### src/rtl/isa_ctrl_pkg.sv
// isa_ctrl_pkg: shared widths, vector address and sequencer state encoding for the decode-side control blocks.
package isa_ctrl_pkg;
    localparam int DEF_PC_WIDTH = 32;
    localparam int DEF_STK_WIDTH = 16;
    localparam int DEF_CCR_WIDTH = 3;
    localparam logic [31:0] DEF_VECTOR_ADDR = 32'h0000_0000;
    typedef enum logic [3:0] {
        S_IDLE,
        S_PUSH_HI,
        S_PUSH_LO,
        S_PUSH_CCR,
        S_VECTOR,
        S_POP_CCR,
        S_POP_LO,
        S_POP_HI,
        S_RESUME,
        S_FLUSH
    } state_t;
endpackage

### src/rtl/flush_timer.sv
// flush_timer: loadable down-counter that reports done once the count reaches zero.
module flush_timer #(
    parameter int W = 3
) (
    input  logic         clk,
    input  logic         rst,
    input  logic         load,
    input  logic [W-1:0] load_val,
    input  logic         en,
    output logic         done
);
    logic [W-1:0] count;
    always_ff @(posedge clk or negedge rst) begin
        if (!rst) count <= '0;
        else if (load) count <= load_val;
        else if (en && count != '0) count <= count - 1'b1;
    end
    assign done = count == '0;
endmodule

### src/rtl/irq_rti_sequencer.sv
// irq_rti_sequencer: interrupt entry / RTI exit sequencer over the 16-bit stack port.
// Define CCR_STACK_EN to also push/pop the condition codes; otherwise CCR bypasses the stack.
module irq_rti_sequencer
    import isa_ctrl_pkg::*;
#(
    parameter int                  PC_WIDTH     = DEF_PC_WIDTH,
    parameter int                  STK_WIDTH    = DEF_STK_WIDTH,
    parameter int                  CCR_WIDTH    = DEF_CCR_WIDTH,
    parameter logic [PC_WIDTH-1:0] VECTOR_ADDR  = DEF_VECTOR_ADDR,
    parameter int                  FLUSH_CYCLES = 2
) (
    input  logic                 clk,
    input  logic                 rst,
    input  logic                 irq,
    input  logic                 rti_req,
    input  logic                 boundary_ok,
    input  logic [PC_WIDTH-1:0]  pc_in,
    input  logic [CCR_WIDTH-1:0] ccr_in,
    input  logic                 mem_ready,
    input  logic [STK_WIDTH-1:0] pop_data,
    output logic                 push_en,
    output logic                 pop_en,
    output logic [STK_WIDTH-1:0] push_data,
    output logic                 pc_load,
    output logic [PC_WIDTH-1:0]  pc_out,
    output logic                 ccr_load,
    output logic [CCR_WIDTH-1:0] ccr_out,
    output logic                 stall_fetch,
    output logic                 flush,
    output logic                 ack,
    output logic                 busy
);
`ifdef CCR_STACK_EN
    localparam state_t S_RTI_FIRST = S_POP_CCR;
    localparam state_t S_AFTER_LO = S_PUSH_CCR;
`else
    localparam state_t S_RTI_FIRST = S_POP_LO;
    localparam state_t S_AFTER_LO = S_VECTOR;
`endif
    state_t               state, state_nx;
    logic                 pending;
    logic [PC_WIDTH-1:0]  pc_hold;
    logic [CCR_WIDTH-1:0] ccr_hold;
    logic                 flush_done;
    logic                 go_rti, go_irq;

    assign go_rti = rti_req && boundary_ok;
    assign go_irq = (irq || pending) && boundary_ok;

    always_comb begin
        state_nx = state;
        case (state)
            S_IDLE:     state_nx = go_rti ? S_RTI_FIRST : go_irq ? S_PUSH_HI : S_IDLE;
            S_PUSH_HI:  state_nx = mem_ready ? S_PUSH_LO : state;
            S_PUSH_LO:  state_nx = mem_ready ? S_AFTER_LO : state;
            S_PUSH_CCR: state_nx = mem_ready ? S_VECTOR : state;
            S_VECTOR:   state_nx = S_FLUSH;
            S_POP_CCR:  state_nx = mem_ready ? S_POP_LO : state;
            S_POP_LO:   state_nx = mem_ready ? S_POP_HI : state;
            S_POP_HI:   state_nx = mem_ready ? S_RESUME : state;
            S_RESUME:   state_nx = S_FLUSH;
            S_FLUSH:    state_nx = flush_done ? S_IDLE : state;
            default:    state_nx = S_IDLE;
        endcase
    end

    // pending clears on the ack cycle; a request seen in that same cycle merges into the one being acked
    always_ff @(posedge clk or negedge rst) begin
        if (!rst) begin
            state    <= S_IDLE;
            pending  <= 1'b0;
            pc_hold  <= '0;
            ccr_hold <= '0;
        end else begin
            state   <= state_nx;
            pending <= (state == S_VECTOR) ? 1'b0 : (pending || irq);
            if (state == S_IDLE && !go_rti && go_irq) begin
                pc_hold  <= pc_in;
                ccr_hold <= ccr_in;
            end
            if (mem_ready && state == S_POP_CCR) ccr_hold <= pop_data[CCR_WIDTH-1:0];
            if (mem_ready && state == S_POP_LO) pc_hold[STK_WIDTH-1:0] <= pop_data;
            if (mem_ready && state == S_POP_HI) pc_hold[PC_WIDTH-1-:STK_WIDTH] <= pop_data;
        end
    end

    flush_timer #(.W(3)) u_flush_timer (
        .clk      (clk),
        .rst      (rst),
        .load     (state_nx == S_FLUSH && state != S_FLUSH),
        .load_val (3'(FLUSH_CYCLES - 1)),
        .en       (state == S_FLUSH),
        .done     (flush_done)
    );

    always_comb begin
        push_en     = state inside {S_PUSH_HI, S_PUSH_LO, S_PUSH_CCR};
        pop_en      = state inside {S_POP_CCR, S_POP_LO, S_POP_HI};
        push_data   = (state == S_PUSH_HI)  ? pc_hold[PC_WIDTH-1-:STK_WIDTH] :
                      (state == S_PUSH_LO)  ? pc_hold[STK_WIDTH-1:0] :
                      (state == S_PUSH_CCR) ? STK_WIDTH'(ccr_hold) : '0;
        pc_load     = state inside {S_VECTOR, S_RESUME};
        pc_out      = (state == S_VECTOR) ? VECTOR_ADDR : (state == S_RESUME) ? pc_hold : '0;
        ack         = state == S_VECTOR;
        flush       = state == S_FLUSH;
        busy        = state != S_IDLE;
        stall_fetch = busy;
`ifdef CCR_STACK_EN
        ccr_load    = state == S_RESUME;
        ccr_out     = (state == S_RESUME) ? ccr_hold : '0;
`else
        ccr_load    = 1'b0;
        ccr_out     = ccr_in;
`endif
    end
endmodule
### config.mk
export PLATFORM = asap7
export DESIGN_NAME = irq_rti_sequencer
export DESIGN_NICKNAME = d
export VERILOG_FILES = /design/src/rtl/isa_ctrl_pkg.sv /design/src/rtl/flush_timer.sv /design/src/rtl/irq_rti_sequencer.sv
export SDC_FILE = /design/constraint.sdc
export NUM_CORES = 1
export LEC_CHECK = 0
export BUFFER_PORTS_ARGS = -buffer_cell BUFx2_ASAP7_75t_R
export CAP_MARGIN = 15
export CORE_UTILIZATION = 53
export CORNER = TC
export DETAILED_ROUTE_END_ITERATION = 16
export GPL_TIMING_DRIVEN = 0
export PLACE_DENSITY = 0.89
export SLEW_MARGIN = 0
export SYNTH_ARGS = -nofsm -noshare
export SYNTH_HDL_FRONTEND = slang
export SYNTH_SLANG_ARGS = --single-unit
### constraint.sdc
# times in ps, capacitances in fF
create_clock -name clk -period 280 [get_ports clk]
set_clock_uncertainty 5 [all_clocks]
set_input_delay 0 -clock clk [delete_from_list [all_inputs] [get_ports clk]]
set_output_delay 0 -clock clk [all_outputs]
set_load 1 [all_outputs]
==> results of run 1 <==
==> registers in the layout, summed over array words and instances, names as in the netlist <==
name / cells
state: 4
u_flush_timer.count: 3
pc_hold: 32
pending: 1
ccr_hold: 3
==> final timing paths <==
path,startpoint,end,slack [ps],cells past startpoint
hold reg to reg,pending$_DFF_PN0_,pending$_DFF_PN0_,67,2
setup / recovery,state[0]$_DFF_PN0_,push_data[14],-17,7
hold / removal,rst,pending$_DFF_PN0_,-7,3
min in group clk,irq,pending$_DFF_PN0_,1,6
setup reg to reg,state[1]$_DFF_PN0_,pc_hold[12]$_DFFE_PN0P_,-15,5
max in group asynchronous,rst,pc_hold[16]$_DFFE_PN0P_,224,3
==> what timing repair did <==
item,4_1_cts,5_1_grt
pin swaps,5,7
setup buffers,15,6
gates cloned,4,4
hold endpoints to repair,82,0
hold buffers,115,0
endpoints found under the setup margin,68,85
gates resized for setup,83,74
==> final cells by class <==
type / instances / area share
multi-input combinational: 241 / 0.3798
timing repair buffer: 256 / 0.2704
sequential: 43 / 0.2088
buffer: 30 / 0.06853
tap: 70 / 0.02614
tie: 44 / 0.02465
inverter: 18 / 0.01232
clock buffer: 7 / 0.008217
clock inverter: 1 / 0.001120
==> power by group <==
part	total [mW]	switching [mW]	leakage [nW]	internal, mW
clock network	0.101	0.0630	0.819	0.0383
logic	0.882	0.380	70.1	0.502
registers	0.445	0.141	7.48	0.303
==> cell usage in the layout, fill, tap and decap left out, types with 16 or more instances in the layout <==
cell type	synthesis	final
AND2x2	28	28
BUFx12f	5	18
BUFx2	13	191
BUFx3	5	64
DFFASRHQNx1	43	43
NOR2x1	67	42
NOR2x2	0	25
OA31x2	33	33
OAI22x1	16	16
OR2x2	38	38
TIEHIx1	1	43
==> tightest hold or removal path, stage by stage <==
cell and delay (ps):
BUFx2 13, BUFx2 15, BUFx2 75
==> stage by stage <==
| stage | instance area [µm²] | worst slack [ps] |
|---|---|---|
| 2_1_floorplan | 50.69 | 19.07 |
| 3_3_place_gp | 60.97 | -11.88 |
| 3_5_place_dp | 60.97 | -13.12 |
| 4_1_cts | 74.42 | -5.276 |
| 5_1_grt | 78.08 | -25.69 |
| 6_report | 78.08 | -17.18 |
==> metal layers <==
layer / vias to the layer above / part of all wire / track usage
M7: - / 0 / 0
M6: 0 / 0 / 0
M5: 2 / 0.067 / 0.04010
M4: 123 / 0.14 / 0.02660
M3: 615 / 0.51 / 0.3293
M2: 2611 / 0.28 / 0.2953
M1: 1680 / - / -
==> cells by family after synthesis <==
kind of cell           Yosys count  share of synthesized area
flip-flops                      43                     0.3336
other                            2                   0.001791
XOR/XNOR                         1                   0.003283
AO/OA/AOI/OAI                   68                     0.2411
buffers and inverters           48                    0.09191
AND/OR/NAND/NOR                172                     0.3283
==> summary by stage, run 1 <==
Route
After detailed routing, the M3 layer carries 964 µm of wire. Dividing the detail-routed wire length by the instance count gives 2.652 µm. The number of nets with antenna violations after detailed routing is 0. After detailed routing, the number of remaining DRC violations is 0. The number of detailed-routing iterations run before antenna repair is 4.

The routed length on M2 is 529 µm. The via count is 5031. After detailed routing, the M4 layer carries 263 µm of wire. The post-detailed-route via-to-cell ratio is 7.086. The routed wire length is 1.883 mm. For this block, the initial DRC count from the detailed router was 99.

Critical path
Together, buffers and inverters on the worst path number 5. The worst setup path category is register to primary output. In this run the worst path has a maximum fanout of 7.

The signal on the critical path passes through BUFx6f -> BUFx12f -> OR3x1 -> BUFx6f -> BUFx12f -> OAI22x1 -> BUFx3. The startpoint kind of the worst setup timing path is a register. The arrival time reported for the critical path endpoint is 292 ps. The kind of cell with the highest combined delay along the critical path is buffers and inverters. The largest stage delay on the critical path is 69 ps.

The slowest stage of the critical path is the DFFASRHQNx1 cell. The endpoint required time on the critical path is 275 ps. The worst setup path is captured at a primary output.

Global route
For this run, the total global-route usage over all layers was measured as 0.1433. The first-pass GRT wire length is 2.418 mm. The maximum number of pins on one net before global-route repair is 44. The number of global-route vias before repair came to 4606. The overall overflow remaining after global route is 0.

Flow run
The number of violations of the max-capacitance limit is 0.

Floorplan
The floorplan step defined a die boundary enclosing 134.6 µm². The initial cell density of the core is 0.5409. The die outline width is 11.60 µm. The cell row count is 35. The die is 11.60 µm tall. The region available for standard cell placement spans 90.32 µm². For this design the top-level I/O count stands at 116.

Logic synthesis
The area fraction of the dominant cell type after synthesis is 0.3336. The number of instances in the synthesized netlist is 334. For this run, asynchronously set or reset flops after synthesis account for 1.000.

The most frequently used flop master after synthesis is DFFASRHQNx1. For this run, the number of Yosys warnings is 1. The count of different cell masters after synthesis is 32. Summing every instance area after synthesis gives 48.86 µm². The synthesized design spends more area on one cell type than any other, namely DFFASRHQNx1.

Synthesis inferred 43 register bits. By area the synthesized netlist is led by DFFASRHQNx1 33%, OA31x2 15%, NOR2x1 12%. The per-instance average area after synthesis is 0.1463 µm². The commonest cells after synthesis are 67 x NOR2x1, 43 x DFFASRHQNx1, 38 x OR2x2. The share of the Yosys chip area taken by registers is 0.3336. The most repeated cell in the gate-level netlist after synthesis is NOR2x1.

Placed design
The final estimated routing congestion in global placement is 0.5645. The number of port buffers is 113. After legalization and detailed placement, the total HPWL measured 927.2 µm. The number of placed instances, taps included, is 559.

Cells and area
Measured on the finished design, the core utilization comes to 0.8644. The filler-free cell count of the finished design is 710. The number of nets in the finished design is 696. The number of inserted diodes is 0.

The filler cells instantiated in the layout total 293. The share of cells above drive strength 1 is 0.7063. The multi-input combinational cells in the finished layout cover a total of 29.66 µm².

The area overhead of the layout relative to synthesis is 59.80%. Registers take 16.30 µm².

Power and ir drop
The leakage power total is 78.42 nW. The ratio of total power to cell area is 18290 nW/µm². IR analysis of the VDD net gives a maximum drop of 6.436 mV. The design draws 1.428 mW.

Timing
The worst pin sits at a relative slew slack of 0.3443. Setup violations remaining at the end of the flow were counted as 83. The setup slack after layout is -17.18 ps.

The final hold violation count was 7. The highest clock rate is 3365 MHz. Setup repair after global routing could not meet its margin everywhere. After routing, the total negative slack on setup checks comes to -891.0 ps. The post-layout minimum cycle time is 297.2 ps. The number of max-slew violations in the final report is 0. The worst-case hold slack is -6.792 ps. The ratio of final minimum period to clock period is 1.061. The transition at the pin with the smallest max-transition slack is 209.8 ps.

Clocking
TritonCTS built the clock tree. Clock tree synthesis inserted a total of 5 buffers. The root buffer cell is BUFx2. The maximum root-to-sink buffer count is 2. The count of clock tree sinks is 43.

The clock-pin slew on the worst setup and hold paths is 40 ps. Clock latency on the worst-skew pair, taken at its later pin, is 57 ps. The maximum level of the CTS H-tree is 2.

Min path
The worst hold path class is primary input to asynchronous set/reset pin.

Status
The flow ran to the end, but the final reports show violations. The checks that failed: hold timing, setup timing.
(Power assumes the default switching activity.)
==> run 2, diff against run 1 <==
Settings changed: REMOVE_ABC_BUFFERS from default to 1.
==> summary by stage, run 2 (synthesized netlist as in run 1, its figures left out) <==
Route
The routed length on M2 is 497 µm (-6.0%). The routed wire length was 1.594 mm (-15%). The via count came to 4753 (-5.5%). The M4 layer wire length in the routed design came to 212 µm (-19%).

The remaining design rule violation count is 0 (unchanged). The post-detailed-route via-to-cell ratio was 6.771 (-4.4%). The number of violations reported at the end of detailed-routing iteration 0 was 101 (+2.0%). The average wire per cell in the routed design is 2.271 µm (-14%). The number of detailed-routing iterations run before antenna repair is 2 (-2). The number of nets with antenna violations after detailed routing came to 0 (unchanged).

The M3 routed wirelength was 828 µm (-14%).

Timing
Setup repair after global routing could not meet its margin everywhere. The ratio of final minimum period to clock period came to 1.067 (+0.005616). The number of max-slew violations in the final report was 0 (unchanged).

The transition at the pin with the smallest max-transition slack is 200.8 ps (-9.068 ps). The highest clock rate is 3347 MHz (-0.53%). The worst-case hold slack is 2.714 ps (+9.506 ps). The setup slack after layout is -18.75 ps (-1.573 ps).

The max-slew headroom at the worst pin came to 0.3726 (+0.02834). The final setup violation count came to 83 (unchanged). The final hold violation count came to 0 (-7).

The post-layout minimum cycle time is 298.7 ps (+1.573 ps).

Floorplan
The top-level I/O count was 116 (unchanged). The die outline width came to 11.60 µm (unchanged). The full die area is 134.6 µm² (unchanged). The initial cell density of the core is 0.5409 (unchanged). The core area is 90.32 µm² (unchanged).

The die height is 11.60 µm (unchanged). The cell row count is 35 (unchanged).

Global route
The overall overflow remaining after global route came to 0 (unchanged). The maximum number of pins on one net before global-route repair is 44 (unchanged). The global-route total usage across every layer is 0.1358 (-0.007508). The number of global-route vias before repair came to 4550 (-1.2%). The first-pass GRT wire length came to 2.322 mm (-4.0%).

Power and ir drop
The ratio of total power to cell area was 17840 nW/µm² (-2.5%). The leakage power total is 74.36 nW (-5.2%). The maximum VDD drop is 5.495 mV (-15%).

Clocking
The root buffer cell is BUFx2. The TritonCTS clock tree is done. The clock-pin slew on the worst setup and hold paths is 41 ps (about the same). The maximum level of the CTS H-tree came to 2 (unchanged). The total clock buffers created by CTS was 5 (unchanged). The clock network latency to the later pin of the worst-skew pair is 56 ps (about the same). The maximum root-to-sink buffer count is 2 (unchanged). The count of clock tree sinks is 43 (unchanged).

Critical path
The worst setup path category is register to register. The endpoint required time on the critical path is 316 ps (+41 ps). The number of cells on the worst reg-to-reg path came to 7 (+2). The critical-path maximum fanout is 8 (+1). STA classifies the critical path endpoint as a register.

The worst setup path is launched from a register. The endpoint of the most critical register-to-register path is pc_hold[20]$_DFFE_PN0P_. The flop-to-flop setup slack is -19 ps (-3 ps). The arrival time reported for the critical path endpoint is 335 ps (+42 ps). The launching point of the worst reg2reg path is state[1]$_DFF_PN0_.

Cells and area
The number of flip-flops under the largest register name was 32 (unchanged). The most common cell after layout, fill and taps aside is BUFx2. The number of nets in the finished design is 689 (-1.0%). In the layout the commonest cells are 196 x BUFx2, 62 x BUFx3, 43 x DFFASRHQNx1, 43 x TIEHIx1, 42 x NOR2x1.

In the final layout, the registers with the most flip-flops are pc_hold x32, state x4. The number of inserted diodes is 0 (unchanged). The filler-free cell count of the finished design is 702 (-1.1%). The register with the most flip-flops is pc_hold.

The area overhead of the layout relative to synthesis is 57.95%. The share of cells above drive strength 1 was 0.7120 (+0.005775).

Placed design
The final estimated routing congestion in global placement is 0.5346 (-5.3%). The final HPWL from detailed placement is 819.5 µm (-12%). The number of placed cells counting well taps was 535 (-4.3%).

The number of port buffers came to 114 (+0.88%).

Status
The run finished, with violations left. The final reports fail on setup timing.

Min path
The worst hold path stage count is 6. The worst hold path class is primary input to register. The worst hold path begins at pc_in[25]. The path with the worst hold slack has its endpoint at pc_hold[25]$_DFFE_PN0P_.

Flow run
The number of violations of the max-capacitance limit was 0 (unchanged).
[run 2: repair_timing]
action	CTS	global route
hold buffers	114	2
pin swaps	12	13
setup buffers	32	4
setup endpoints to repair	88	87
gates cloned	7	3
endpoints found under the hold margin	81	5
resized for setup	54	69
[run 2: routing by layer]
metal,global-route usage,up-vias,share of wire
M1,-,1667,-
M2,0.2866,2545,0.31
M3,0.3067,466,0.52
M4,0.03340,75,0.13
M5,0.02938,0,0.035
M6,0,0,0
M7,0,-,0
[run 2: report_power, final]
group          internal [mW]  switching [mW]  leakage, nW
sequential             0.303           0.135         7.48
combinational          0.475           0.358         66.0
clock                 0.0451          0.0606        0.887
[run 2: critical path, stage by stage, from the launching register on]
cell,delay (ps)
DFFASRHQNx1,73
BUFx6f,26
AND5x2,40
OA211x2,34
BUFx6f,27
BUFx16f,25
AND2x2,22
OA31x2,26
[run 2: how the worst max path moves through the flow]
stage	from	to	slack, ps
2_1_floorplan	state[0]$_DFF_PN0_	pc_hold[10]$_DFFE_PN0P_	-124
3_3_place_gp	state[0]$_DFF_PN0_	pc_hold[14]$_DFFE_PN0P_	-162
3_5_place_dp	state[0]$_DFF_PN0_	pc_hold[25]$_DFFE_PN0P_	-76
4_1_cts	state[0]$_DFF_PN0_	pc_hold[20]$_DFFE_PN0P_	-7
5_1_grt	state[1]$_DFF_PN0_	pc_hold[20]$_DFFE_PN0P_	-23
6_report	state[1]$_DFF_PN0_	pc_hold[20]$_DFFE_PN0P_	-19
[run 2: area by class of cell]
cell class | count | area, µm²
tap | 70 | 2.041
fill | 294 | 13.15
clock buffer | 7 | 0.7436
tie | 44 | 1.925
timing repair buffer | 278 | 24.25
multi-input combinational | 242 | 31.01
sequential | 43 | 16.30
inverter | 18 | 0.9040
[run 2: stage by stage]
| step | total power [mW] | setup TNS [ps] | setup WS (ps) | area, µm² | util |
|---|---|---|---|---|---|
| 3_5_place_dp | 1.011 | -4409 | -75.76 | 58.50 | 0.6476 |
| 3_3_place_gp | 0.9909 | -10351 | -162.2 | 57.42 | 0.6357 |
| 2_1_floorplan | 0.8539 | -6108 | -123.6 | 47.06 | - |
| 4_1_cts | 1.274 | -214.7 | -7.450 | 73.76 | 0.8166 |
| 6_report | 1.377 | -825.7 | -18.75 | 77.17 | 0.8544 |
| 5_1_grt | 1.411 | -1328 | -22.60 | 77.17 | 0.8544 |
==> run 3, diff against run 2 <==
==> constraint.sdc (replaced) <==
# times in ps, capacitances in fF
create_clock -name clk -period 280 [get_ports clk]
set_clock_uncertainty 5 [all_clocks]
set_input_delay 56 -clock clk [delete_from_list [all_inputs] [get_ports clk]]
set_output_delay 56 -clock clk [all_outputs]
set_load 1 [all_outputs]
==> summary by stage, run 3 (synthesized netlist as in run 1, its figures left out) <==
Status
The run finished, with violations left. The final reports fail on setup timing.

Clocking
The TritonCTS clock tree is done. The count of clock tree sinks is 43 (unchanged). The clock-pin slew on the worst setup and hold paths is 42 ps (about the same). The clock network latency to the later pin of the worst-skew pair came to 55 ps (about the same). The maximum level of the CTS H-tree came to 2 (unchanged). The root buffer cell is BUFx2. The total clock buffers created by CTS is 5 (unchanged).

The total of hold buffers inserted after clock tree synthesis came to 0 (-100%). The maximum root-to-sink buffer count is 2 (unchanged).

Route
The routed length on M2 is 444 µm (-11%). The M3 routed wirelength came to 724 µm (-13%). The via count was 4099 (-14%). The remaining design rule violation count came to 0 (unchanged).

The number of violations reported at the end of detailed-routing iteration 0 is 80 (-21%). The number of detailed-routing iterations run before antenna repair is 3 (+1). The number of nets with antenna violations after detailed routing is 0 (unchanged). The post-detailed-route via-to-cell ratio was 6.843 (+1.1%).

The M4 layer wire length in the routed design is 187 µm (-12%). The routed wire length is 1.415 mm (-11%). The average wire per cell in the routed design is 2.362 µm (+4.0%).

Critical path
The startpoint kind of the worst setup timing path is a register. The critical-path maximum fanout is 6 (-2). The launching point of the worst reg2reg path is state[3]$_DFF_PN0_. Grouping stages by cell kind, the critical path spends the most delay in buffers and inverters. In this design, the critical path's most frequently occurring cell is BUFx12f. The number of buffer and inverter stages on the critical path is 4 (+1). The cell with the largest stage delay on the worst path is DFFASRHQNx1. The worst setup path category is register to primary output. The arrival time reported for the critical path endpoint came to 280 ps (-54 ps). The first element of the critical path is state[0]$_DFF_PN0_. The kind of end point of the critical path is a primary output.

The critical path goes through NAND2x1 -> OR3x2 -> BUFx6f -> BUFx12f -> BUFx12f -> NOR2x1 -> BUFx3. The largest stage delay on the critical path came to 76 ps (+4 ps). The endpoint required time on the critical path is 219 ps (-97 ps).

Cells and area
The largest registers in the layout are pc_hold x32, state x4. The most common cell after layout, fill and taps aside is BUFx2. Counting flops per register, the top entry is pc_hold. The number of inserted diodes was 0 (unchanged). The number of nets in the finished design is 586 (-15%). The utilization of the core after routing is 0.7884 (-0.06602). In the layout the commonest cells are 79 x BUFx2, 65 x BUFx3, 43 x DFFASRHQNx1, 43 x TIEHIx1, 37 x OR2x2.

The share of cells above drive strength 1 is 0.6767 (-0.03528). The filler-free cell count of the finished design is 599 (-15%). The area overhead of the layout relative to synthesis is 45.75%. The number of flip-flops under the largest register name is 32 (unchanged).

Placed design
The final HPWL from detailed placement came to 819.5 µm (unchanged). The number of port buffers was 114 (unchanged). The number of placed cells counting well taps was 535 (unchanged).

The final estimated routing congestion in global placement is 0.5346 (unchanged).

Global route
The overall overflow remaining after global route came to 0 (unchanged). The maximum number of pins on one net before global-route repair is 44 (unchanged). The first-pass GRT wire length is 2.138 mm (-7.9%). The global-route total usage across every layer is 0.1257 (-0.01008). The number of global-route vias before repair is 4046 (-11%).

Power and ir drop
The ratio of total power to cell area is 19980 nW/µm² (+12%). The leakage power total was 70.85 nW (-4.7%). The maximum VDD drop is 6.392 mV (+16%). The total chip power is 1.422 mW (+3.3%).

Timing
The setup slack after layout is -61.33 ps (-42.58 ps). The worst-case hold slack is 17.73 ps (+15.01 ps). The final setup violation count is 92 (+11%). The aggregate negative setup slack is -4417 ps (-3591 ps). The final hold violation count is 0 (unchanged). The post-layout minimum cycle time came to 341.3 ps (+42.58 ps). The number of max-slew violations in the final report is 0 (unchanged). The highest clock rate is 2930 MHz (-12%). Setup repair after global routing could not meet its margin everywhere. The max-slew headroom at the worst pin is 0.3784 (+0.005753).

The ratio of final minimum period to clock period is 1.219 (+0.1521). The transition at the pin with the smallest max-transition slack was 198.9 ps (-1.841 ps).

Floorplan
The top-level I/O count was 116 (unchanged). The full die area is 134.6 µm² (unchanged). The die height was 11.60 µm (unchanged).

The core area is 90.32 µm² (unchanged). The die outline width is 11.60 µm (unchanged). The initial cell density of the core was 0.5409 (unchanged). The cell row count came to 35 (unchanged).

Flow run
The number of violations of the max-capacitance limit was 0 (unchanged).

Min path
The worst min-delay path startpoint is pop_data[9]. The worst hold path class is primary input to register.
-- run 3: cell type report --
cell class / count / area, µm²
clock buffers: 7 / 0.7436
flip-flops and latches: 43 / 16.30
fillers: 385 / 19.11
multi-input cells: 242 / 31.36
repair buffers: 175 / 17.80
inverters: 18 / 1.035
tie cells: 44 / 1.925
well taps: 70 / 2.041
-- run 3: final timing paths --
path	to	slack, ps	cells after the start
worst max register to register	pc_hold[24]$_DFFE_PN0P_	-51	8
worst min-delay path	pc_hold[25]$_DFFE_PN0P_	18	3
max in group asynchronous	pc_hold[22]$_DFFE_PN0P_	203	1
worst max-delay path	pc_out[7]	-61	7
worst min register to register	pending$_DFF_PN0_	72	2
min in group asynchronous	ccr_hold[0]$_DFFE_PN0P_	27	1
-- run 3: power breakdown --
part / switching (mW) / total (mW) / internal [mW] / leakage (nW)
registers: 0.143 / 0.447 / 0.303 / 7.48
clock network: 0.0595 / 0.105 / 0.0451 / 0.887
logic: 0.358 / 0.871 / 0.513 / 62.5
total: 0.561 / 1.42 / 0.861 / 70.8
-- run 3: metal layers --
metal  part of all wire  GRT usage
M7                    0          0
M6                    0          0
M5                0.042    0.04163
M4                 0.13    0.03636
M3                 0.51     0.2703
M2                 0.31     0.2635
-- run 3: per-stage QoR --
stage          cell area [µm²]  setup WS (ps)
2_1_floorplan            47.06         -123.6
3_3_place_gp             57.42         -188.5
3_5_place_dp             58.50         -126.1
4_1_cts                  69.52         -55.84
5_1_grt                  71.21         -68.49
6_report                 71.21         -61.33
-- run 3: repair_timing --
action / in CTS / in global routing
gates cloned: 9 / 0
resized for setup: 130 / 29
pin swaps: 56 / 12
setup buffers: 42 / 9
endpoints found under the setup margin: 93 / 94
-- run 3: worst register-to-register path, stage delays in order (launching register included) --
cell	delay, ps
DFFASRHQNx1	70
BUFx3	29
BUFx6f	21
AND5x2	42
OA211x2	50
BUFx6f	31
BUFx12f	24
AND2x4	21
OA31x2	24
